## config.mk

```make
export PLATFORM = ihp-sg13g2
export DESIGN_NAME = alu_sequencer
export DESIGN_NICKNAME = d
export VERILOG_FILES = /design/src/rtl/alu_sequencer.sv
export SDC_FILE = /design/constraint.sdc
export NUM_CORES = 1
export LEC_CHECK = 0
export BUFFER_PORTS_ARGS = -buffer_cell sg13g2_buf_2
export CELL_PAD_IN_SITES_DETAIL_PLACEMENT = 1
export CELL_PAD_IN_SITES_GLOBAL_PLACEMENT = 1
export CORE_ASPECT_RATIO = 0.8
export CORE_MARGIN = 24
export CORE_UTILIZATION = 40
export CTS_BUF_LIST = sg13g2_buf_4 sg13g2_buf_8
export DETAILED_ROUTE_END_ITERATION = 10
export HOLD_SLACK_MARGIN = 0.08
export PLACE_DENSITY = 0.87
export SLEW_MARGIN = 30
export SYNTH_ARGS = -nofsm -noshare
export SYNTH_HDL_FRONTEND = slang
export SYNTH_SLANG_ARGS = --single-unit
```

## constraint.sdc

```tcl
create_clock -name CLK -period 1.2 [get_ports CLK]
set_input_delay 0.12 -clock CLK [delete_from_list [all_inputs] [get_ports CLK]]
set_output_delay 0.12 -clock CLK [all_outputs]
set_load 0.02 [all_outputs]
```

## src/rtl/alu_sequencer.sv

```systemverilog
// alu_sequencer: valid/ready request/response wrapper around the combinational 16-bit ALU.
// Registers the opcode and operands onto the ALU, holds them for SETTLE_CYCLES, then captures the result.
// The opcode is passed through unchanged; its encoding is owned by the ALU's definitions package.
module alu_sequencer #(
    parameter int unsigned SETTLE_CYCLES = 1
) (
    input  logic        CLK,
    input  logic        RESET_N,
    input  logic        REQ_VALID,
    output logic        REQ_READY,
    input  logic [1:0]  REQ_OP,
    input  logic [15:0] REQ_A,
    input  logic [15:0] REQ_B,
    input  logic        REQ_CHAIN,
    output logic [1:0]  OP,
    output logic [15:0] INPUTA,
    output logic [15:0] INPUTB,
    input  logic [15:0] OUT,
    input  logic        ZERO,
    input  logic        EQUAL,
    output logic        RSP_VALID,
    input  logic        RSP_READY,
    output logic [15:0] RSP_DATA,
    output logic        RSP_ZERO,
    output logic        RSP_EQUAL
);

    localparam int unsigned DATA_W = 16;
    localparam int unsigned OP_W   = 2;
    localparam int unsigned CNT_W  = 4;
    localparam logic [CNT_W-1:0] LAST_CNT = CNT_W'(SETTLE_CYCLES - 1);

    // Settle window must fit the 4-bit counter and be at least one cycle.
    if (SETTLE_CYCLES == 0 || SETTLE_CYCLES > 15) begin : g_bad_settle
        $error("alu_sequencer: SETTLE_CYCLES=%0d is outside 1..15", SETTLE_CYCLES);
    end

    typedef enum logic [1:0] {
        S_IDLE = 2'd0,
        S_EXEC = 2'd1,
        S_RESP = 2'd2
    } state_e;

    state_e             state_q,     state_d;
    logic [CNT_W-1:0]   cnt_q,       cnt_d;
    logic [OP_W-1:0]    op_q,        op_d;
    logic [DATA_W-1:0]  a_q,         a_d;
    logic [DATA_W-1:0]  b_q,         b_d;
    logic               rsp_valid_q, rsp_valid_d;
    logic [DATA_W-1:0]  rsp_data_q,  rsp_data_d;
    logic               rsp_zero_q,  rsp_zero_d;
    logic               rsp_equal_q, rsp_equal_d;
    logic [DATA_W-1:0]  last_q,      last_d;

    // Next-state, operand load and result capture.
    always_comb begin
        state_d     = state_q;
        cnt_d       = cnt_q;
        op_d        = op_q;
        a_d         = a_q;
        b_d         = b_q;
        rsp_valid_d = rsp_valid_q;
        rsp_data_d  = rsp_data_q;
        rsp_zero_d  = rsp_zero_q;
        rsp_equal_d = rsp_equal_q;
        last_d      = last_q;

        case (state_q)
            S_IDLE: begin
                if (REQ_VALID) begin
                    op_d    = REQ_OP;
                    a_d     = REQ_CHAIN ? last_q : REQ_A;
                    b_d     = REQ_B;
                    cnt_d   = '0;
                    state_d = S_EXEC;
                end
            end
            S_EXEC: begin
                if (cnt_q == LAST_CNT) begin
                    rsp_data_d  = OUT;
                    rsp_zero_d  = ZERO;
                    rsp_equal_d = EQUAL;
                    last_d      = OUT;
                    rsp_valid_d = 1'b1;
                    state_d     = S_RESP;
                end else begin
                    cnt_d = cnt_q + CNT_W'(1);
                end
            end
            S_RESP: begin
                if (RSP_READY) begin
                    rsp_valid_d = 1'b0;
                    state_d     = S_IDLE;
                end
            end
            default: begin
                state_d = S_IDLE;
            end
        endcase
    end

    // State and datapath registers; reset discards any in-flight operation.
    always_ff @(posedge CLK or negedge RESET_N) begin
        if (!RESET_N) begin
            state_q     <= S_IDLE;
            cnt_q       <= '0;
            op_q        <= '0;
            a_q         <= '0;
            b_q         <= '0;
            rsp_valid_q <= 1'b0;
            rsp_data_q  <= '0;
            rsp_zero_q  <= 1'b0;
            rsp_equal_q <= 1'b0;
            last_q      <= '0;
        end else begin
            state_q     <= state_d;
            cnt_q       <= cnt_d;
            op_q        <= op_d;
            a_q         <= a_d;
            b_q         <= b_d;
            rsp_valid_q <= rsp_valid_d;
            rsp_data_q  <= rsp_data_d;
            rsp_zero_q  <= rsp_zero_d;
            rsp_equal_q <= rsp_equal_d;
            last_q      <= last_d;
        end
    end

    // Requests are only taken while idle; everything else is straight from flops.
    assign REQ_READY = (state_q == S_IDLE);
    assign OP        = op_q;
    assign INPUTA    = a_q;
    assign INPUTB    = b_q;
    assign RSP_VALID = rsp_valid_q;
    assign RSP_DATA  = rsp_data_q;
    assign RSP_ZERO  = rsp_zero_q;
    assign RSP_EQUAL = rsp_equal_q;

endmodule

```

## After elaboration in Yosys (flattened, before gate mapping)

Index checks and enable logic that the tools add are counted.

| cells by class | value |
|---|---|
| add/sub/neg operators | 1 |
| multiply operators | 0 |
| divide/modulo/power cells | 0 |
| magnitude comparators | 0 |
| equality and inequality tests | 6 |
| shift operators | 0 |
| mux-type cells | 11 |
| bitwise logic cells | 0 |
| reductions and logical operators | 9 |

Operators by type and width:

| operator | number |
|---|---|
| two-way mux 16 bit | 1 |
| AND reduction 3 bit | 3 |
| two-way mux 4 bit | 2 |
| inequality test 2 bit (second input constant) | 4 |
| one-hot mux 4 bit (2 select lines) | 1 |
| two-way mux 2 bit | 3 |
| one-hot mux 2 bit (3 select lines) | 1 |
| adder 4 x 1 -> 4 bit (second input constant) | 1 |
| logical NOT 4 bit | 1 |
| AND reduction 2 bit | 2 |
| nonzero test 2 bit | 2 |
| equality test 2 x 1 -> 1 bit (second input constant) | 1 |
| equality test 2 bit (second input constant) | 1 |
| logical NOT 2 bit | 1 |
| two-way mux 1 bit | 2 |
| one-hot mux 1 bit (2 select lines) | 1 |

| word-level totals | value |
|---|---|
| bits in registers | 59 |
| latch bits | 0 |
| bits in writable memories | 0 |
| bits in read-only memories | 0 |
| input bits | 57 |
| output and inout bits | 54 |
| logic and storage cells | 36 |
| memories | 0 |

## Logic depth before layout (Yosys ltp)

Gate-level depths: netlist of the first run.

| depth | value |
|---|---|
| word-level depth | 3 |
| depth in mapped cells | 6 |
| mapped depth without buffers | 4 |

## Worst setup path before layout of the first run

No wires, ideal clock.

| timing | value |
|---|---|
| path type | register to register |
| start | reg state_q[0] |
| end | reg b_q[0] (netlist: INPUTB[0]) |
| library setup time | 119 ps |
| arrival | 796 ps |
| required time | 1081 ps |
| setup slack | 285 ps |
| stages on the path, launching flop included | 6 |
| path buffers | 2 |
| period minus slack after synthesis | 915 ps |
| cell sequence | dfrbpq_1 > nor2_1 > nand2_1 > buf_2 > buf_4 > mux2_1 |

| on the way | value |
|---|---|
| word-level cells in the longest chain between the ends | 2 |

Ends and longest elaborated chain:

| item | RTL line | text |
|---|---|---|
| from (decl) | 44 | `state_e state_q, state_d;` |
| from (signal assigned) | 116 | `state_q <= state_d;` |
| logical NOT 2 bit | - |  |
| via REQ_READY | 10 | `output logic REQ_READY,` |
| AND reduction 2 bit (no source line) | - |  |
| to (signal assigned) | 109 | `b_q <= '0;` |
| to (signal assigned) | 120 | `b_q <= b_d;` |
| to (decl) | 48 | `logic [DATA_W-1:0] b_q, b_d;` |

The timed path passes the listed nets, and every way through them passes these cells.
A chain may end at the register's enable or synchronous reset.

## Final worst setup path of the first run

| timing | value |
|---|---|
| start | reg cnt_q[2] |
| end | reg last_q[12] |

| on the way | value |
|---|---|
| word-level cells in the longest chain between the ends | 2 |

Ends and longest elaborated chain:

| item | RTL line | text |
|---|---|---|
| from (decl) | 45 | `logic [CNT_W-1:0] cnt_q, cnt_d;` |
| from (signal assigned) | 117 | `cnt_q <= cnt_d;` |
| logical NOT 4 bit | 79 | `if (cnt_q == LAST_CNT) begin` |
| AND reduction 2 bit (no source line) | - |  |
| to (signal assigned) | 125 | `last_q <= last_d;` |
| to (decl) | 53 | `logic [DATA_W-1:0] last_q, last_d;` |

Every way passes these cells.

==> results.yml, run 1 <==
clock_tree:
  clkTransAtPathRegs_ns: 0.03
  root_buffer: "buf_4"
  tritoncts: "done"
  cts_setup_buffers: 0
  clock_latency_ns: 0.33
  numCtsBuffers: 17
  max-clock-path-buffers: 2
  htree_num_levels: 4
  clock_sinks: 59
critical_path:
  r2r_start: "cnt_q[2]"
  path_cells: "nor3_2, nor2b_2, nand2b_2, buf_2, mux2_1"
  endpoint_kind: "flop"
  reg2reg_to: "last_q[12]"
  critPathArrivalTime_ns: 1.29
  crit_fanout: 8
  cpMaxStageDelayCell: "dfrbpq_1"
  cp-start-kind: "flop"
  reg2regPathDepth: 5
  slowest_delay_ns: 0.22
  path_class: "flop to flop"
  crit_required_ns: 1.40
  rrSetupSlack_ns: 0.11
die:
  die_area_um2: 23900
  initial_utilization: 0.420
  die_h_um: 143
  nWellTaps: 0
  ios: 111
  core-area_um2: 10800
  die_w_um: 167
  rows: 24
route:
  routedWlPerCell_um: 33.1
  drtPass1Iterations: 4
  vias_per_cell: 5.55
  wl_metal3_um: 4990
  wl_metal4_um: 158
  drt_wl_total_um: 13300
  dr.max_layer_used: "Metal4"
  vias: 2237
  drc: 0
  drt_iter0_drc: 107
  antenna_left: 0
  wl_metal2_um: 8190
layout:
  area_delta_synth_final_pct: 52.6
  layout.nets: 457
  layout-drive-gt1-share: 0.335
  fin_cells: 403
  antenna_cells: 0
  final_common_cell: "buf_2"
  final_cell_mix: "buf_2 (114), dfrbpq_1 (59), dlygate4sd3_1 (54)"
min_path:
  hold_path.class: "input pin to flop"
  whs_path_depth: 3
  hold_path_startpoint: "REQ_CHAIN"
  min_to: "INPUTA[4]"
yosys:
  ys_ff_latch: 59
  syn_area_um2: 4510
  synthFlopType: "dfrbpq_1"
  netlist_instances: 200
  synth_seq_area_share: 0.640
  synth_cell_type_count: 20
  mappedNetlistNets: 257
  yosys_warnings: 1
  syn_area_per_cell_um2: 22.6
global_route:
  grt.total_usage: 0.0760
  antenna_found_initial: 0
  grt_max_degree: 17
  grt_pass1_wl_um: 19400
  grt-ovfl-total: 0
  grt_pass1_vias: 2407
pwr:
  p_leak_nw: 263
  p_per_area_nw_per_um2: 1200
  ir_drop_mv: 11.5
outcome:
  status: "finished with violations"
  failed_checks: "max-fanout violations"
timing:
  post-route-period-util: 0.911
  hold_violations: 0
  tightest_slew_ns: 0.235
  fin_setup_tns_ns: 0
  fmax_mhz: 914
  period_needed_ns: 1.09
  relSlewSlack: 0.906
  grt_setup_unrepaired: "false"
  drv_fanout: 1
  fin_skew_ns: 0.00392
  final_max_slew_viol_count: 0
  setup_viol: 0
placement:
  place_inst: 327
  port_buffers: 110
  globalplace.congestion: 0.541
  dpl.hpwl_um: 9170
job:
  cap_violations: 0
[area by class of cell]
type,count,area [µm²]
Clock buffer,17,392
Sequential cell,59,2890
Multi-Input combinational cell,126,1470
Timing Repair Buffer,193,2100
Fill cell,657,3870
Inverter,3,16.3
Clock inverter,5,27.2
[worst max-delay path, delay by kind of cell (launching register included)]
kind / cells / cell delay [ns]
AND/OR/NAND/NOR: 3 / 0.40
flip-flops: 1 / 0.22
buffers and inverters: 1 / 0.18
multiplexers: 1 / 0.17
[per-stage QoR]
| step | power (mW) | area [µm²] | worst slack [ns] | util | hold slack, ns |
|---|---|---|---|---|---|
| after floorplan | 5.53 | 4510 | 0.285 | - | 0.201 |
| after global placement | 6.47 | 5590 | 0.168 | 0.519 | 0.270 |
| after detailed placement | 6.56 | 5590 | 0.0850 | 0.519 | 0.275 |
| after CTS | 8.26 | 6890 | 0.0566 | 0.640 | 0.0804 |
| after global routing | 8.68 | 6890 | 0.0323 | 0.641 | 0.0915 |
| final | 8.28 | 6890 | 0.106 | 0.641 | 0.0925 |
[worst max-delay path by stage]
stage | startpoint | slack (ns) | cells after the start | endpoint
2_1_floorplan | state_q[0] | 0.29 | 5 | INPUTB[0]
3_3_place_gp | cnt_q[1] | 0.17 | 5 | last_q[10]
3_5_place_dp | cnt_q[2] | 0.09 | 5 | last_q[12]
4_1_cts | cnt_q[2] | 0.06 | 5 | last_q[12]
5_1_grt | cnt_q[1] | 0.03 | 5 | RSP_EQUAL
6_report | cnt_q[2] | 0.11 | 5 | last_q[12]
[cells by family (layout without fill, tap and decap cells)]
| family | after synthesis | in the layout | share of synthesized area |
|---|---|---|---|
| multiplexers | 36 | 36 | 0.145 |
| AO/OA/AOI/OAI | 41 | 41 | 0.0832 |
| flip-flops | 59 | 59 | 0.640 |
| AND/OR/NAND/NOR | 47 | 47 | 0.0904 |
| XOR/XNOR | 2 | 2 | 0.00643 |
| buffers and inverters | 15 | 218 | 0.0350 |
[timing repair]
| item | CTS | global route |
|---|---|---|
| endpoints found under the setup margin | 0 | 8 |
| gates resized for setup | 0 | 1 |
| endpoints found under the hold margin | 56 | 0 |
| hold buffers | 54 | 0 |
[layer usage]
metal,vias up,track usage
Metal5,-,0
Metal4,0,0
Metal3,35,0.103
Metal2,1059,0.216
Metal1,1143,-
[registers in the layout, summed over array words and instances, names as in the netlist]
register / cells
INPUTA: 16
RSP_VALID: 1
OP: 2
last_q: 16
INPUTB: 16
cnt_q: 4
RSP_EQUAL: 1
state_q: 2
RSP_ZERO: 1
[cell usage after synthesis (2+ instances only)]
cell type / n / share of area
a21oi_1: 16 / 0.032
buf_1: 4 / 0.0064
buf_2: 4 / 0.0080
buf_4: 2 / 0.0064
buf_8: 2 / 0.010
dfrbpq_1: 59 / 0.64
inv_1: 3 / 0.0036
mux2_1: 36 / 0.14
nand2_1: 19 / 0.031
nand2b_1: 2 / 0.0040
nand2b_2: 2 / 0.0064
nand3_1: 2 / 0.0040
nor2_1: 3 / 0.0048
nor2b_1: 16 / 0.032
o21ai_1: 24 / 0.048
xor2_1: 2 / 0.0064
[where the power goes]
part / switching (mW) / internal, mW / total [mW]
sequential: 0.372 / 3.87 / 4.24
combinational: 1.31 / 1.15 / 2.46
clock: 0.565 / 1.01 / 1.58
No activity file was read; power rests on OpenSTA's default activity.
==> run 2, diff against run 1 <==
ABC_AREA = 1   (was unset)
==> run 2 against run 1 <==
The run still ends with max-fanout violations unresolved; critical path depth unchanged; total power grew 0.69%; via count increased by 4.1%; synthesized area is 2.5% higher; clock-buffer cell count unchanged; cell area grew 1.1%; clock power about the same; setup slack improved by 0.014 ns; combinational power grew 4%; sequential share of layout area is 0.47 points lower.
==> results.yml, run 2 <==
clock_tree:
  clkTransAtPathRegs_ns: 0.03
  tritoncts: "done"
  htree_num_levels: 4
  max-clock-path-buffers: 2
  root_buffer: "buf_4"
  clock_latency_ns: 0.33
  clock_sinks: 59
  numCtsBuffers: 17
route:
  dr.max_layer_used: "Metal4"
  routedWlPerCell_um: 31.9
  antenna_left: 0
  drtPass1Iterations: 4
  drt_iter0_drc: 164
  wl_metal2_um: 7540
  wl_metal3_um: 5900
  wl_metal4_um: 241
  drt_wl_total_um: 13700
  vias_per_cell: 5.43
  drc: 0
  vias: 2329
critical_path:
  cp-start-kind: "flop"
  critPathArrivalTime_ns: 1.27
  path_class: "flop to flop"
  cp_common_cell: "nor2b_2"
  crit_buf_inv: 1
  path_cells: "nor2b_2, nor2b_2, buf_2, nand2_1, o21ai_1"
  crit_fanout: 8
  endpoint_kind: "flop"
  slowest_delay_ns: 0.22
  crit_required_ns: 1.39
  crit_family: "simple AND/OR/NAND/NOR gates"
  cpMaxStageDelayCell: "nor2b_2"
layout:
  area_delta_synth_final_pct: 50.6
  final_cell_mix: "buf_2 (116), dfrbpq_1 (59), dlygate4sd3_1 (52)"
  final_common_cell: "buf_2"
  layout-drive-gt1-share: 0.322
  fillCellCount: 659
  layout.nets: 483
  antenna_cells: 0
timing:
  finalWorstSetupSlack_ns: 0.120
  setup_viol: 0
  final_max_slew_viol_count: 0
  fin_setup_tns_ns: 0
  hold_violations: 0
  grt_setup_unrepaired: "false"
  tightest_slew_ns: 0.257
  fin_skew_ns: 0.00422
  whs_ns: 0.0998
  relSlewSlack: 0.898
  fmax_mhz: 926
  drv_fanout: 1
  post-route-period-util: 0.900
  period_needed_ns: 1.08
yosys:
  synthFlopType: "dfrbpq_1"
  synth_cell_type_count: 19
  netlist_instances: 227
  yosys_warnings: 1
  syn_area_per_cell_um2: 20.4
  synth_commonest_cells: "dfrbpq_1 (59), mux2_1 (34), nand2_1 (31), inv_1 (22), nor2_1 (20)"
  mappedNetlistNets: 284
  synth_seq_area_share: 0.625
  yosysMostFrequentCell: "dfrbpq_1"
  yosys.area.top_type: "dfrbpq_1"
  ys_top_cells_by_area: "dfrbpq_1 (62%), mux2_1 (13%), nand2_1 (4.9%), o21ai_1 (3.5%), a21oi_1 (3.1%)"
  ys_ff_latch: 59
  syn_area_um2: 4620
  synth_top_cell_area_share: 0.625
die:
  rows: 24
  nWellTaps: 0
  die_h_um: 144
  ios: 111
  die_area_um2: 24300
  core-area_um2: 10900
  initial_utilization: 0.425
  die_w_um: 168
pwr:
  p_per_area_nw_per_um2: 1200
  ir_drop_mv: 11.8
  p_leak_nw: 263
global_route:
  grt_max_degree: 17
  grt_pass1_wl_um: 20100
  grt_pass1_vias: 2551
  grt-ovfl-total: 0
  antenna_found_initial: 0
  grt.total_usage: 0.0760
min_path:
  hold_path.class: "input pin to flop"
job:
  cap_violations: 0
placement:
  port_buffers: 110
  pre_cts_slack_ns: 0.131
  dpl.hpwl_um: 9500
  globalplace.congestion: 0.557
outcome:
  status: "finished with violations"
  failed_checks: "max-fanout violations"
[run 2: timing repair]
action	CTS	global route
hold endpoints to repair	54	1
setup buffers	0	2
hold buffers	51	1
setup endpoints to repair	0	1
gates resized for setup	0	1
[run 2: worst register-to-register path: cells and delay by family, from the launching register on]
family | cells | stage delay, ns
and+or+nand+nor | 3 | 0.50
DFF | 1 | 0.21
buffers and inverters | 1 | 0.17
AOI/OAI and AO/OA | 1 | 0.07
[run 2: per-layer routing]
metal   vias to the layer above  track usage
Metal5                        -            0
Metal4                        0            0
Metal3                       34        0.120
Metal2                     1103        0.192
Metal1                     1192            -
[run 2: worst paths after layout]
check	startpoint	end	slack [ns]	cells after the start
setup / recovery	state_q[0]	last_q[9]	0.12	5
hold / removal	REQ_A[7]	INPUTA[7]	0.1	4
setup reg to reg	state_q[0]	last_q[9]	0.12	5
hold reg to reg	RSP_VALID	RSP_VALID	0.31	1
max in group asynchronous	RESET_N	last_q[2]	0.39	4
min in group asynchronous	RESET_N	INPUTA[14]	0.40	2
[run 2: where the power goes]
group	internal, mW	switching [mW]
clock network	1.01	0.573
registers	3.89	0.317
logic	1.17	1.38
[run 2: per-stage QoR]
step	std cells	total power, mW	cell area, µm²	util
4_1_cts	426	8.36	6930	0.637
3_3_place_gp	353	6.54	5680	0.522
2_1_floorplan	227	5.59	4620	-
3_5_place_dp	353	6.64	5680	0.522
6_report	429	8.34	6970	0.640
5_1_grt	429	8.75	6970	0.640
[run 2: cells by family (layout without fill, tap and decap cells)]
logic type,count (synthesis),after routing,synth area share
AO/OA/AOI/OAI,36,36,0.0722
buffers and inverters,34,236,0.0604
flip-flops,59,59,0.625
multiplexers,34,34,0.133
AND/OR/NAND/NOR,64,64,0.109
[run 2: cell type report]
type,count,area (µm²),share of cell area
flip-flops and latches,59,2890,0.415
inverters,22,120,0.0172
clock buffers,17,392,0.0562
clock inverters,5,27.2,0.00391
multi-input cells,134,1460,0.209
repair buffers,192,2080,0.299
==> run 3, diff against run 2 <==
ABC_AREA = unset   (was 1)
CORE_ASPECT_RATIO = 0.9   (was 0.8)
==> run 3 against run 2 <==
Non-clock buffer count shrank 1; total power shrank 0.41%; die area shrank 1.9%; flip-flop and latch count is the same; sequential power grew 1%; sequential share of layout area grew 0.40 points; utilization shrank 1.2 points; via count shrank 5.9%; the run still ends with max-fanout violations unresolved; first-iteration DRC count shrank 27%; clock skew shrank 0.0022 ns; maximum frequency is essentially flat.
==> results.yml, run 3 (synthesis results as in run 1) <==
layout:
  area_delta_synth_final_pct: 52.9
  fillCellCount: 662
  fin_cells: 401
  final_cell_mix: "buf_2 (117), dfrbpq_1 (59), dlygate4sd3_1 (53)"
  layout.nets: 455
  antenna_cells: 0
  final_area_um2: 6900
  final_common_cell: "buf_2"
  utilization: 0.628
  layout-drive-gt1-share: 0.354
clock_tree:
  root_buffer: "buf_4"
  htree_num_levels: 4
  clock_sinks: 59
  numCtsBuffers: 17
  tritoncts: "done"
  cts_resized: 0
  max-clock-path-buffers: 2
  clkTransAtPathRegs_ns: 0.03
  clock_latency_ns: 0.33
placement:
  dpl_cell_area_um2: 5620
  place_inst: 326
  port_buffers: 110
  dpl.hpwl_um: 9160
  pre_cts_slack_ns: 0.153
  globalplace.congestion: 0.544
global_route:
  grt_max_degree: 17
  grt_pass1_vias: 2453
  grt.total_usage: 0.0763
  grt-ovfl-total: 0
  antenna_found_initial: 0
  grt_pass1_wl_um: 19300
die:
  die_area_um2: 23800
  initial_utilization: 0.411
  nWellTaps: 0
  core-area_um2: 11000
  die_h_um: 149
  die_w_um: 160
  ios: 111
  rows: 26
critical_path:
  cp-start-kind: "flop"
  path_cells: "nor2_1, nand2_1, buf_2, buf_4, buf_1, nand2_1, o21ai_1"
  startpoint: "state_q[0]"
  critPathArrivalTime_ns: 1.27
  endpoint_kind: "flop"
  cp-endpoint: "INPUTA[15]"
  reg2regPathDepth: 7
  rrSetupSlack_ns: 0.12
  path_class: "flop to flop"
  slowest_delay_ns: 0.22
  r2r_start: "state_q[0]"
  cp_common_cell: "nand2_1"
  reg2reg_to: "INPUTA[15]"
  crit_fanout: 8
  crit_required_ns: 1.39
  cpMaxStageDelayCell: "dfrbpq_1"
pwr:
  p_switching_mw: 2.25
  p_per_area_nw_per_um2: 1200
  power.internal_mw: 6.06
  switching_share: 0.271
  pwr-share-clk: 0.191
  seq_power_share: 0.512
  p_comb_frac: 0.297
  report.power.total_mw: 8.31
  ir_drop_mv: 13.2
  p_leak_nw: 280
route:
  vias_per_cell: 5.46
  dr.max_layer_used: "Metal4"
  wl_metal3_um: 4960
  drt_iter0_drc: 120
  drc: 0
  drt_wl_total_um: 13100
  antenna_left: 0
  wl_metal2_um: 8130
  drtPass1Iterations: 4
  routedWlPerCell_um: 32.8
  vias: 2191
  wl_metal4_um: 53
outcome:
  status: "finished with violations"
  failed_checks: "max-fanout violations"
timing:
  setup_viol: 0
  fin_skew_ns: 0.00205
  finalWorstSetupSlack_ns: 0.120
  whs_ns: 0.0895
  tightest_slew_ns: 0.197
  post-route-period-util: 0.900
  final_max_slew_viol_count: 0
  hold_violations: 0
  fmax_mhz: 926
  fin_setup_tns_ns: 0
  grt_setup_unrepaired: "false"
  drv_fanout: 1
  period_needed_ns: 1.08
  relSlewSlack: 0.921
job:
  cap_violations: 0
min_path:
  hold_path.class: "input pin to flop"
-- run 3: worst min path at each step --
stage | startpoint | endpoint | cells past startpoint
after floorplan | RSP_READY | state_q[1] | 1
after global placement | INPUTA[15] | INPUTA[15] | 2
after detailed placement | INPUTA[3] | INPUTA[3] | 2
after CTS | REQ_VALID | cnt_q[3] | 4
after global routing | REQ_VALID | cnt_q[3] | 4
final | REQ_VALID | cnt_q[3] | 4
-- run 3: critical path: cells and delay by family (launching register included) --
family,cells,cell delay (ns)
AOI/OAI and AO/OA,1,0.05
and+or+nand+nor,3,0.22
DFF,1,0.22
buffers and inverters,3,0.45
-- run 3: power by group through the flow --
stage	registers, mW	logic (mW)	clock network (mW)
after floorplan	4.65	0.876	0
after CTS	4.23	2.48	1.61
after detailed placement	4.25	2.35	0
final	4.25	2.47	1.59
after global routing	4.33	2.66	1.71
after global placement	4.21	2.28	0
-- run 3: area by class of cell --
class,instances,area [µm²],area share
Sequential cell,59,2890,0.419
Timing Repair Buffer,191,2110,0.306
Multi-Input combinational cell,126,1470,0.212
Clock buffer,17,392,0.0568
Clock inverter,5,27.2,0.00394
Inverter,3,16.3,0.00237
-- run 3: metal layers --
layer	global-route usage	vias to the layer above
Metal1	-	1139
Metal2	0.222	1040
Metal3	0.0994	12
Metal4	0	0
Metal5	0	-
-- run 3: what timing repair did --
item	CTS	global route
setup buffers	0	0
endpoints found under the hold margin	55	0
hold buffers	53	0
